## config.mk

```make
export PLATFORM = asap7
export DESIGN_NAME = cache_victim_ctrl_16way_flat
export DESIGN_NICKNAME = d
export VERILOG_FILES = /design/src/rtl/cache_victim_ctrl_16way_if.sv /design/src/rtl/cache_victim_ctrl_16way.sv /design/src/flat_wrapper.sv
export SDC_FILE = /design/constraint.sdc
export NUM_CORES = 1
export LEC_CHECK = 0
export BUFFER_PORTS_ARGS = -buffer_cell BUFx2_ASAP7_75t_R
export CORE_MARGIN = 1
export CORE_UTILIZATION = 50
export CORNER = TC
export DETAILED_ROUTE_END_ITERATION = 10
export GPL_TIMING_DRIVEN = 0
export PLACE_DENSITY = 0.86
export SYNTH_ARGS = -nofsm -noshare
export SYNTH_HDL_FRONTEND = slang
export SYNTH_SLANG_ARGS = --single-unit
```

## constraint.sdc

```tcl
# times in ps, capacitances in fF
create_clock -name clk -period 450 [get_ports clk]
set_input_delay 22.5 -clock clk [delete_from_list [all_inputs] [get_ports clk]]
set_output_delay 22.5 -clock clk [all_outputs]
set_load 3 [all_outputs]
```

## src/rtl/cache_victim_ctrl_16way_if.sv

```systemverilog
// Bus between a 16-way cache datapath/requester and its miss/victim controller.
// The requester side uses master; the controller uses slave.
interface cache_victim_ctrl_16way_if;
  logic        hit_req;
  logic [3:0]  hit_way;
  logic        miss_req;
  logic [15:0] valid_bits;
  logic [15:0] dirty_bits;
  logic [3:0]  lru_way;
  logic        mem_resp;
  logic        lru_load;
  logic [3:0]  lru_hit;
  logic        pmem_write;
  logic        pmem_read;
  logic [3:0]  victim_way;
  logic [15:0] way_load;
  logic        miss_done;
  logic        busy;

  modport master (
    output hit_req, hit_way, miss_req, valid_bits, dirty_bits, lru_way, mem_resp,
    input  lru_load, lru_hit, pmem_write, pmem_read, victim_way, way_load, miss_done, busy
  );

  modport slave (
    input  hit_req, hit_way, miss_req, valid_bits, dirty_bits, lru_way, mem_resp,
    output lru_load, lru_hit, pmem_write, pmem_read, victim_way, way_load, miss_done, busy
  );
endinterface

```

## src/rtl/cache_victim_ctrl_16way.sv

```systemverilog
// Miss controller for a 16-way set: picks a victim (invalid way first, else PLRU),
// writes it back if dirty, fills it, installs it and promotes it in the PLRU tracker.
module cache_victim_ctrl_16way (
  input  logic                      clk,
  input  logic                      reset,
  cache_victim_ctrl_16way_if.slave  bus
);

  typedef enum logic [2:0] {
    IDLE,
    SELECT,
    WRITEBACK,
    FILL,
    INSTALL,
    DONE
  } state_t;

  state_t      r_state;
  state_t      w_next_state;
  logic [3:0]  r_victim_way;
  logic        r_lru_load;
  logic [3:0]  r_lru_hit;

  logic [3:0]  w_chosen_way;
  logic        w_chosen_dirty;
  logic        w_pmem_write;
  logic        w_pmem_read;
  logic [15:0] w_way_load;
  logic        w_miss_done;
  logic        w_busy;

  // Descending scan so the lowest-index invalid way wins; PLRU only when the set is full.
  always_comb begin
    w_chosen_way = bus.lru_way;
    for (int i = 15; i >= 0; i--) begin
      if (!bus.valid_bits[i]) begin
        w_chosen_way = 4'(i);
      end
    end
    w_chosen_dirty = bus.valid_bits[w_chosen_way] & bus.dirty_bits[w_chosen_way];
  end

  always_ff @(posedge clk) begin
    if (reset) begin
      r_state <= IDLE;
    end else begin
      r_state <= w_next_state;
    end
  end

  always_comb begin
    w_next_state = r_state;
    w_pmem_write = 1'b0;
    w_pmem_read  = 1'b0;
    w_way_load   = 16'h0000;
    w_miss_done  = 1'b0;
    w_busy       = 1'b1;
    case (r_state)
      IDLE: begin
        w_busy = 1'b0;
        if (bus.miss_req) begin
          w_next_state = SELECT;
        end
      end
      SELECT: begin
        w_next_state = w_chosen_dirty ? WRITEBACK : FILL;
      end
      WRITEBACK: begin
        w_pmem_write = 1'b1;
        if (bus.mem_resp) begin
          w_next_state = FILL;
        end
      end
      FILL: begin
        w_pmem_read = 1'b1;
        if (bus.mem_resp) begin
          w_next_state = INSTALL;
        end
      end
      INSTALL: begin
        w_way_load   = 16'h0001 << r_victim_way;
        w_next_state = DONE;
      end
      DONE: begin
        w_miss_done  = 1'b1;
        w_next_state = IDLE;
      end
      default: begin
        w_next_state = IDLE;
      end
    endcase
  end

  // The PLRU update is registered so the tracker sees a full-period stable strobe;
  // a miss promotes its victim in the DONE cycle, which is loaded while in INSTALL.
  always_ff @(posedge clk) begin
    if (reset) begin
      r_victim_way <= 4'd0;
      r_lru_load   <= 1'b0;
      r_lru_hit    <= 4'd0;
    end else begin
      r_lru_load <= 1'b0;
      if (r_state == SELECT) begin
        r_victim_way <= w_chosen_way;
      end
      if (r_state == IDLE && bus.hit_req && !bus.miss_req) begin
        r_lru_load <= 1'b1;
        r_lru_hit  <= bus.hit_way;
      end else if (r_state == INSTALL) begin
        r_lru_load <= 1'b1;
        r_lru_hit  <= r_victim_way;
      end
    end
  end

  assign bus.pmem_write = w_pmem_write;
  assign bus.pmem_read  = w_pmem_read;
  assign bus.way_load   = w_way_load;
  assign bus.miss_done  = w_miss_done;
  assign bus.busy       = w_busy;
  assign bus.victim_way = r_victim_way;
  assign bus.lru_load   = r_lru_load;
  assign bus.lru_hit    = r_lru_hit;

endmodule

```

## src/flat_wrapper.sv

```systemverilog
// flat-port wrapper written by rule: the top's interface ports become plain ports
module cache_victim_ctrl_16way_flat 
  (clk, reset, bus_hit_req, bus_hit_way, bus_miss_req, bus_valid_bits, bus_dirty_bits, bus_lru_way, bus_mem_resp, bus_lru_load, bus_lru_hit, bus_pmem_write, bus_pmem_read, bus_victim_way, bus_way_load, bus_miss_done, bus_busy);
  cache_victim_ctrl_16way_if bus_i ();
  input  logic clk;
  input  logic reset;
  input wire logic [$bits(bus_i.hit_req)-1:0] bus_hit_req;
  input wire logic [$bits(bus_i.hit_way)-1:0] bus_hit_way;
  input wire logic [$bits(bus_i.miss_req)-1:0] bus_miss_req;
  input wire logic [$bits(bus_i.valid_bits)-1:0] bus_valid_bits;
  input wire logic [$bits(bus_i.dirty_bits)-1:0] bus_dirty_bits;
  input wire logic [$bits(bus_i.lru_way)-1:0] bus_lru_way;
  input wire logic [$bits(bus_i.mem_resp)-1:0] bus_mem_resp;
  output wire logic [$bits(bus_i.lru_load)-1:0] bus_lru_load;
  output wire logic [$bits(bus_i.lru_hit)-1:0] bus_lru_hit;
  output wire logic [$bits(bus_i.pmem_write)-1:0] bus_pmem_write;
  output wire logic [$bits(bus_i.pmem_read)-1:0] bus_pmem_read;
  output wire logic [$bits(bus_i.victim_way)-1:0] bus_victim_way;
  output wire logic [$bits(bus_i.way_load)-1:0] bus_way_load;
  output wire logic [$bits(bus_i.miss_done)-1:0] bus_miss_done;
  output wire logic [$bits(bus_i.busy)-1:0] bus_busy;
  assign bus_i.hit_req = bus_hit_req;
  assign bus_i.hit_way = bus_hit_way;
  assign bus_i.miss_req = bus_miss_req;
  assign bus_i.valid_bits = bus_valid_bits;
  assign bus_i.dirty_bits = bus_dirty_bits;
  assign bus_i.lru_way = bus_lru_way;
  assign bus_i.mem_resp = bus_mem_resp;
  assign bus_lru_load = bus_i.lru_load;
  assign bus_lru_hit = bus_i.lru_hit;
  assign bus_pmem_write = bus_i.pmem_write;
  assign bus_pmem_read = bus_i.pmem_read;
  assign bus_victim_way = bus_i.victim_way;
  assign bus_way_load = bus_i.way_load;
  assign bus_miss_done = bus_i.miss_done;
  assign bus_busy = bus_i.busy;
  cache_victim_ctrl_16way u_core (.clk(clk), .reset(reset), .bus(bus_i));
endmodule
```

==> results.env, run 1 <==
FINAL_LAYOUT_SIZE_SUFFIX_GT1_SHARE_PCT=46.4
TIGHTEST_SLEW_PS=54.2
SYNTHESIS.INSTANCES=188
ASYNC_FLOP_SHARE_PCT=0
POSTSYNTHREGISTERBITS=12
FINALSETUPTNS_PS=0
CORE-AREA_UM2=36.6
CTS_MADE_BUFFERS=3
VIA_COUNT=1933
TRITONCTS_CLOCK_TREE='built'
DRTANTENNAVIOLNETS=0
LAYOUT-AREA-OVERHEAD-VS-SYNTH_PCT=36.0
INITIALDRTVIOLATIONCOUNT=61
STATIC_LEAKAGE_nW=23.2
REGAREA_UM2=3.50
WORSTPATHMAXFANOUT=10
PORTBUFFERS=73
CRITPATHCAPTURETYPE='output port'
GRT_OVERFLOW_TOTAL=0
SYNTH-XOR-AREA-SHARE_PCT=0
CTS_BUFFER_DEPTH=2
POST_CTS_RESIZED=0
NETSWITCHINGPOWER_W=0.0000388
POST-ROUTE-WORST-SETUP-SLACK_PS=158
COMB_POWER_SHARE_PCT=45.7
RESULT_OF_THE_RUN='completed'
LAYOUT.FILLER_CELLS=218
REMAINING_DRC_ERRORS=0
WORST_EP_ARRIVAL_TIME_PS=270
ROUTED_VIA_DENSITY=6.26
MULTIINPUTGATEAREA_UM2=13.5
CLOCK_LATENCY_PS=42
TIMING.CLOCK.SKEW_PS=2.97
FINAL_REPORT_HOLD_VIOLATION_COUNT=0
MIN-DELAY-PATH-CLASS='in2reg'
GRT_START_MAX_NET_PINS=11
POST_SYNTH_FA_HA_MAJ_AREA_FRACTION_PCT=0
MAX-CAP-VIOLATIONS=0
POWER_FRAC_SEQ_PCT=34.2
WL_PER_CELL_UM=1.52
SYNTH_FLOP_CELL='DFFHQNx1_ASAP7_75t_R'
CLOCK_TREE.HTREE_LEVEL_COUNT=1
GROUTE.USAGE.OVERALL_PCT=8.81
INTERNAL_POWER_W=0.0000687
CTSHOLDBUFFERS=0
CTS_SETUP_BUFFERS=0
SYNTH.NET_COUNT=233
DIE_AREA_UM2=67.4
FLOORPLAN.DIE.HEIGHT_UM=8.21
GRT_FIRST_PASS_WIRELENGTH_UM=765
SYNTHESIS.AREA_UM2=19.3
WORST-SETUP-PATH-TYPE='reg2out'
CLK_ROOT_BUFFER_CELL='BUFx2_ASAP7_75t_R'
SYNTHSIMPLEGATEAREAFRAC_PCT=45.3
YS_WARN_COUNT=1
SLEW_HEADROOM_PCT=83.1
MAIN_COMBINATIONAL_CELL_FAMILY_BY_AREA_AFTER_SYNTHESIS='simple AND/OR/NAND/NOR gates'
FINALWIRELENGTH_UM=471
CLOCK_SINK_COUNT=12
BOUNDARYPINS=74
SW_FRAC_OF_TOTAL_PCT=36.1
SYNTHESIS.AREA_PER_INSTANCE_UM2=0.103
COUNT_OF_CELL_TYPES_IN_THE_NETLIST=29
MAXSLEWVIOLCOUNT=0
REPORT.POWER.TOTAL_W=0.000107
DP.FINAL_HPWL_UM=418
POST-ROUTE-PERIOD-UTIL_PCT=64.9
WORST-ENDPOINT-REQUIRED_PS=428
DP_SLACK_PS=157
GRT_SETUP_UNREPAIRED='no'
FINAL_COMMON_CELL='BUFx2_ASAP7_75t_R'
VIA_COUNT_OF_THE_FIRST_GLOBAL_ROUTING_PASS=1792
ANTENNA-DIODE-COUNT=0
CLOCK.FMAX_GHz=3.42
INITIAL_CORE_UTIL_PCT=52.7
FIRST_PASS_DETAILED_ROUTE_ITERATION_TOTAL=2
REPORT.FINAL.SETUP_VIOL=0
SYNTH-SEQ-AREA-SHARE_PCT=18.1
VDD.IR_DROP.WORST_V=0.00130
ROWS=22
SYNTH_COMPOUND_GATE_AREA_SHARE_PCT=24.7
POWER_DENSITY_nW_PER_UM2=4100
STARTPOINT_TYPE='register'
LAYOUT_COMMON_CELLS='83 x BUFx2_ASAP7_75t_R, 32 x INVx1_ASAP7_75t_R, 21 x AND3x1_ASAP7_75t_R'
CLK_PIN_SLEW_WORST_PATHS_PS=22
FINAL_NETS=311
CLOCK_POWER_SHARE_PCT=20.1
CHIPWIDTH_UM=8.21
FINALWEIGHTEDCONGESTION=0.530
TIMING.FINAL.CRIT_PERIOD_PS=292
per-layer routing:
| layer | vias to the layer above | wire length [µm] | share of wire, % | global-route usage (%) |
|---|---|---|---|---|
| M1 | 809 | - | - | - |
| M2 | 956 | 153 | 32 | 16.2 |
| M3 | 126 | 222 | 47 | 18.4 |
| M4 | 42 | 58 | 12 | 4.36 |
| M5 | 0 | 36 | 7.6 | 4.25 |
| M6 | 0 | 0 | 0 | 0 |
| M7 | - | 0 | 0 | 0 |
kinds of logic after synthesis:
family / count (synthesis)
flops: 12
simple gates: 92
compound gates: 41
buf+inv: 43
flip-flops by register name, summed over array words and instances (netlist names):
| name | count |
|---|---|
| u_core.r_state | 3 |
| u_core.bus.victim_way | 4 |
| u_core.bus.lru_hit | 4 |
| u_core.bus.lru_load | 1 |
final timing paths:
path                          from                    end  slack, ps  depth (start not counted)
max              u_core.r_state[1]        bus_way_load[1]        158                          6
min reg2reg  u_core.bus.lru_hit[1]  u_core.bus.lru_hit[1]         76                          2
max reg2reg      u_core.r_state[2]  u_core.bus.lru_hit[3]        207                          7
min                   bus_mem_resp      u_core.r_state[1]         11                          3
cells in the mapped netlist, types with 2 or more instances:
library cell | count | share of area, %
OR3x1_ASAP7_75t_R | 4 | 1.8
AOI211x1_ASAP7_75t_R | 2 | 1.8
OA21x2_ASAP7_75t_R | 8 | 4.2
NOR2x1_ASAP7_75t_R | 18 | 8.2
NOR3x1_ASAP7_75t_R | 2 | 1.7
AO22x1_ASAP7_75t_R | 4 | 2.7
BUFx3_ASAP7_75t_R | 2 | 0.91
AND5x1_ASAP7_75t_R | 9 | 5.4
INVx1_ASAP7_75t_R | 32 | 7.3
AO221x1_ASAP7_75t_R | 2 | 1.5
OA211x2_ASAP7_75t_R | 9 | 5.4
OAI21x1_ASAP7_75t_R | 6 | 3.6
AND2x2_ASAP7_75t_R | 6 | 2.7
AND4x2_ASAP7_75t_R | 3 | 1.8
NAND2x1_ASAP7_75t_R | 15 | 6.8
DFFHQNx1_ASAP7_75t_R | 12 | 18
AND4x1_ASAP7_75t_R | 3 | 1.6
AND3x1_ASAP7_75t_R | 21 | 9.5
BUFx2_ASAP7_75t_R | 7 | 2.6
OR2x2_ASAP7_75t_R | 7 | 3.2
AO21x1_ASAP7_75t_R | 8 | 3.6
critical path: stages, from the launching register on:
cell and delay, ps:
DFFHQNx1_ASAP7_75t_R 51, BUFx2_ASAP7_75t_R 30, NAND2x1_ASAP7_75t_R 20, NOR2x1_ASAP7_75t_R 20, BUFx2_ASAP7_75t_R 34, AND5x1_ASAP7_75t_R 44
BUFx2_ASAP7_75t_R 26
power by group through the flow:
stage	Sequential [W]	Combinational (W)	Clock, W
finish	0.0000368	0.0000491	0.0000216
detailed placement	0.0000381	0.0000490	0
global placement	0.0000381	0.0000485	0
floorplan	0.0000379	0.0000336	0
global route	0.0000368	0.0000514	0.0000231
CTS	0.0000368	0.0000491	0.0000221
area by class of cell:
cell class | instances | area share, %
Buffer | 10 | 3.17
Clock buffer | 4 | 1.28
Inverter | 33 | 5.56
Multi-Input combinational cell | 133 | 51.5
Sequential cell | 12 | 13.3
Tap cell | 44 | 4.89
Timing Repair Buffer | 73 | 20.3
through the flow:
step | hold slack, ps | util, % | area [µm²] | cells
2_1_floorplan | 33.9 | - | 19.3 | 188
3_3_place_gp | 55.9 | 70.8 | 25.9 | 305
3_5_place_dp | 57.6 | 70.8 | 25.9 | 305
4_1_cts | 9.70 | 71.7 | 26.2 | 309
5_1_grt | 9.06 | 71.7 | 26.2 | 309
6_report | 10.6 | 71.7 | 26.2 | 309
Note: power is estimated with default switching activity, not from simulation.
==> run 2: changes to the inputs <==
--- a/config.mk
+++ b/config.mk
@@ -7,11 +7,11 @@
 export LEC_CHECK = 0
 export BUFFER_PORTS_ARGS = -buffer_cell BUFx2_ASAP7_75t_R
 export CORE_MARGIN = 1
-export CORE_UTILIZATION = 50
+export CORE_UTILIZATION = 43
 export CORNER = TC
 export DETAILED_ROUTE_END_ITERATION = 10
 export GPL_TIMING_DRIVEN = 0
-export PLACE_DENSITY = 0.86
+export PLACE_DENSITY = 0.79
 export SYNTH_ARGS = -nofsm -noshare
 export SYNTH_HDL_FRONTEND = slang
 export SYNTH_SLANG_ARGS = --single-unit
==> constraint.sdc (replaced) <==
# times in ps, capacitances in fF
create_clock -name clk -period 240 [get_ports clk]
set_input_delay 12 -clock clk [delete_from_list [all_inputs] [get_ports clk]]
set_output_delay 12 -clock clk [all_outputs]
set_load 3 [all_outputs]
==> run 2 against run 1 <==
Non-clock buffer count up 12; critical path type unchanged; register-to-register slack worse by 210 ps; setup slack worse by 170 ps; count of clock-buffer cells in the layout unchanged; sequential share of layout area down 1.3 points; cell count up 5.2%; global-route usage down 0.19 points; sequential cell count unchanged; the flow now finishes with violations (setup timing).
==> results.env, run 2 (synthesis results as in run 1) <==
INSTANCES_NO_FILL=325  # +5.2%
FINAL_WORST_HOLD_SLACK_PS=4.97  # -5.67 ps
INITIAL_CORE_UTIL_PCT=44.8  # -7.9 points
REPORT.FINAL.SETUP_VIOL=15  # +15
COMB_POWER_SHARE_PCT=48.9  # +3.2 points
SW_FRAC_OF_TOTAL_PCT=36.7  # +0.66 points
FINAL_NETS=323  # +3.9%
CTS_BUFFER_DEPTH=2  # unchanged
FF2FF_PATH_DEPTH=8  # +1
GRT_SETUP_UNREPAIRED='yes'
WORSTPATHMAXFANOUT=8  # -2
CTS_MADE_BUFFERS=3  # unchanged
INITIALDRTVIOLATIONCOUNT=36  # -41%
INTERNAL_POWER_W=0.000137  # +99%
FIRST_PASS_DETAILED_ROUTE_ITERATION_TOTAL=3  # +1
CLOCK_SINK_COUNT=12  # unchanged
LAYOUT-AREA-OVERHEAD-VS-SYNTH_PCT=50.4
RESULT_OF_THE_RUN='finished, violations left'
CPPEAKSTAGEDELAY_PS=56  # +5 ps
TIGHTEST_SLEW_PS=46.8  # -7.37 ps
PORTBUFFERS=73  # unchanged
WL_M3_UM=258  # +16%
DIE_AREA_UM2=75.6  # +12%
FINALWEIGHTEDCONGESTION=0.531  # +0.21%
VIA_COUNT=2056  # +6.4%
REMAINING_DRC_ERRORS=0  # unchanged
GRT_OVERFLOW_TOTAL=0  # unchanged
VIA_COUNT_OF_THE_FIRST_GLOBAL_ROUTING_PASS=1949  # +8.8%
CLOCK_LATENCY_PS=42  # about the same
SLEW_HEADROOM_PCT=85.4  # +2.3 points
CLK_ROOT_BUFFER_CELL='BUFx2_ASAP7_75t_R'
REG2REG_SETUP_SLACK_PS=-2  # -209 ps
DPL.CELL_COUNT=309  # +1.3%
GRT_FIRST_PASS_WIRELENGTH_UM=855  # +12%
WORST_EP_ARRIVAL_TIME_PS=236  # -33 ps
CLOCK_TREE.HTREE_LEVEL_COUNT=1  # unchanged
TIMING.CLOCK.SKEW_PS=2.80  # -0.167 ps
DP.FINAL_HPWL_UM=405  # -3.0%
TRITONCTS_CLOCK_TREE='built'
LAYOUT.FILLER_CELLS=234  # +7.3%
ROWS=24  # +9.1%
WORST-ENDPOINT-REQUIRED_PS=228  # -199 ps
MAXSLEWVIOLCOUNT=0  # unchanged
CLOCK_POWER_SHARE_PCT=19.4  # -0.7 points
TOP_SIGNAL_LAYER_USED='M5'
MIN-DELAY-PATH-CLASS='in2reg'
STATIC_LEAKAGE_nW=28.4  # +22%
CRITICAL_PATH.MOST_COMMON_CELL='BUFx6f_ASAP7_75t_R'
NETSWITCHINGPOWER_W=0.0000793  # +100%
FINALSETUPTNS_PS=-76.0  # -76.0 ps
FLOORPLAN.DIE.HEIGHT_UM=8.70  # +5.9%
BOUNDARYPINS=74  # unchanged
DRTANTENNAVIOLNETS=0  # unchanged
WL_M2_UM=182  # +19%
POWER_DENSITY_nW_PER_UM2=7440  # +82%
GRT_START_MAX_NET_PINS=11  # unchanged
FINAL_LAYOUT_SIZE_SUFFIX_GT1_SHARE_PCT=52.3  # +5.9 points
CRITICAL_PATH.CELL_CHAIN='BUFx6f -> NAND2x2 -> NOR2x1 -> BUFx6f -> AND5x1 -> BUFx3'
STARTPOINT_TYPE='register'
FINAL_COMMON_CELL='BUFx2_ASAP7_75t_R'
ANTENNA-DIODE-COUNT=0  # unchanged
CLOCK.FMAX_GHz=4.03
WL_PER_CELL_UM=1.60  # +5.2%
WORST-SETUP-PATH-TYPE='reg2out'
HOLD-PATH-CELL-COUNT=3  # unchanged
FINAL_REPORT_HOLD_VIOLATION_COUNT=0  # unchanged
VDD.IR_DROP.WORST_V=0.00208  # +60%
POST-ROUTE-PERIOD-UTIL_PCT=104
POWER_FRAC_SEQ_PCT=31.7  # -2.5 points
MAX-CAP-VIOLATIONS=0  # unchanged
CRITPATHCAPTURETYPE='output port'
CHIPWIDTH_UM=8.70  # +5.9%
DP_SLACK_PS=-39.9  # -197 ps
CORE-AREA_UM2=43.0  # +18%
FINAL_UTIL_PCT=67.4  # -4.3 points
FINALWIRELENGTH_UM=521  # +11%
VIOLATIONS='setup timing'
CP_SLOWEST_CELL='DFFHQNx1_ASAP7_75t_R'
M4_WIRELENGTH_UM=52  # -10%
TIMING.FINAL.CRIT_PERIOD_PS=248
GROUTE.USAGE.OVERALL_PCT=8.62  # -0.19 points
POST-ROUTE-WORST-SETUP-SLACK_PS=-8.41  # -166 ps
LAYOUT_COMMON_CELLS='64 x BUFx2_ASAP7_75t_R, 29 x INVx1_ASAP7_75t_R, 26 x BUFx3_ASAP7_75t_R'
CLK_PIN_SLEW_WORST_PATHS_PS=24  # +2 ps
ROUTED_VIA_DENSITY=6.33  # +1.1%
==> run 2: changes by cell type in the layout (fill, tap and decap cells not counted), moves of 3 or more <==
| cell | delta |
|---|---|
| BUFx2_ASAP7_75t_R | -19 |
| INVx2_ASAP7_75t_R | +3 |
| BUFx6f_ASAP7_75t_R | +7 |
| BUFx3_ASAP7_75t_R | +24 |
| AND5x2_ASAP7_75t_R | +4 |
| AND5x1_ASAP7_75t_R | -4 |
| INVx1_ASAP7_75t_R | -3 |
==> run 2: final timing paths <==
check | to | from
worst max-delay path | bus_way_load[2] | u_core.r_state[0]
worst min-delay path | u_core.bus.lru_hit[3] | bus_hit_way[3]
worst max register to register | u_core.bus.lru_hit[3] | u_core.r_state[1]
worst min register to register | u_core.bus.lru_hit[1] | u_core.bus.lru_hit[1]
==> run 2: critical path, delay by kind of cell (launching register included) <==
kind                   cells  cell delay [ps]
DFF                        1               56
buffers and inverters      3               68
and+or+nand+nor            3               67
==> run 2: what timing repair did <==
action                                 in CTS  in global routing
hold buffers                                1                  0
pin swaps                                  11                  3
setup buffers                               8                  3
setup endpoints to repair                  17                 18
gates cloned                                0                  0
endpoints found under the hold margin       1                  0
resized for setup                          28                 10
==> run 2: through the flow <==
| stage | total power, W | instance area [µm²] |
|---|---|---|
| finish | 0.000216 | 29.0 |
| global route | 0.000223 | 29.0 |
| CTS | 0.000211 | 28.0 |
| detailed placement | 0.000163 | 26.0 |
| global placement | 0.000163 | 26.0 |
| floorplan | 0.000134 | 19.3 |
==> run 2: layout make-up <==
cell class                 instances  area (µm²)  share of cell area, %
buffer                            10        1.06                   3.67
clock buffer                       4       0.335                   1.16
inverter                          33        1.50                   5.18
multi-input combinational        133        14.4                   49.6
sequential                        12        3.50                   12.1
tap                               48        1.40                   4.82
timing repair buffer              85        6.82                   23.5
==> run 2: per-layer routing <==
metal  global-route usage [%]  vias up
M7                          0        -
M6                          0        0
M5                       3.45        0
M4                       4.00       39
M3                       18.2      144
M2                       16.1     1040
M1                          -      833
==> run 2: power by group through the flow <==
stage	clock, W	combinational [W]	sequential [W]
finish	0.0000419	0.000106	0.0000684
global route	0.0000442	0.000110	0.0000686
detailed placement	0	0.0000916	0.0000715
CTS	0.0000418	0.000101	0.0000683
floorplan	0	0.0000630	0.0000711
global placement	0	0.0000912	0.0000714
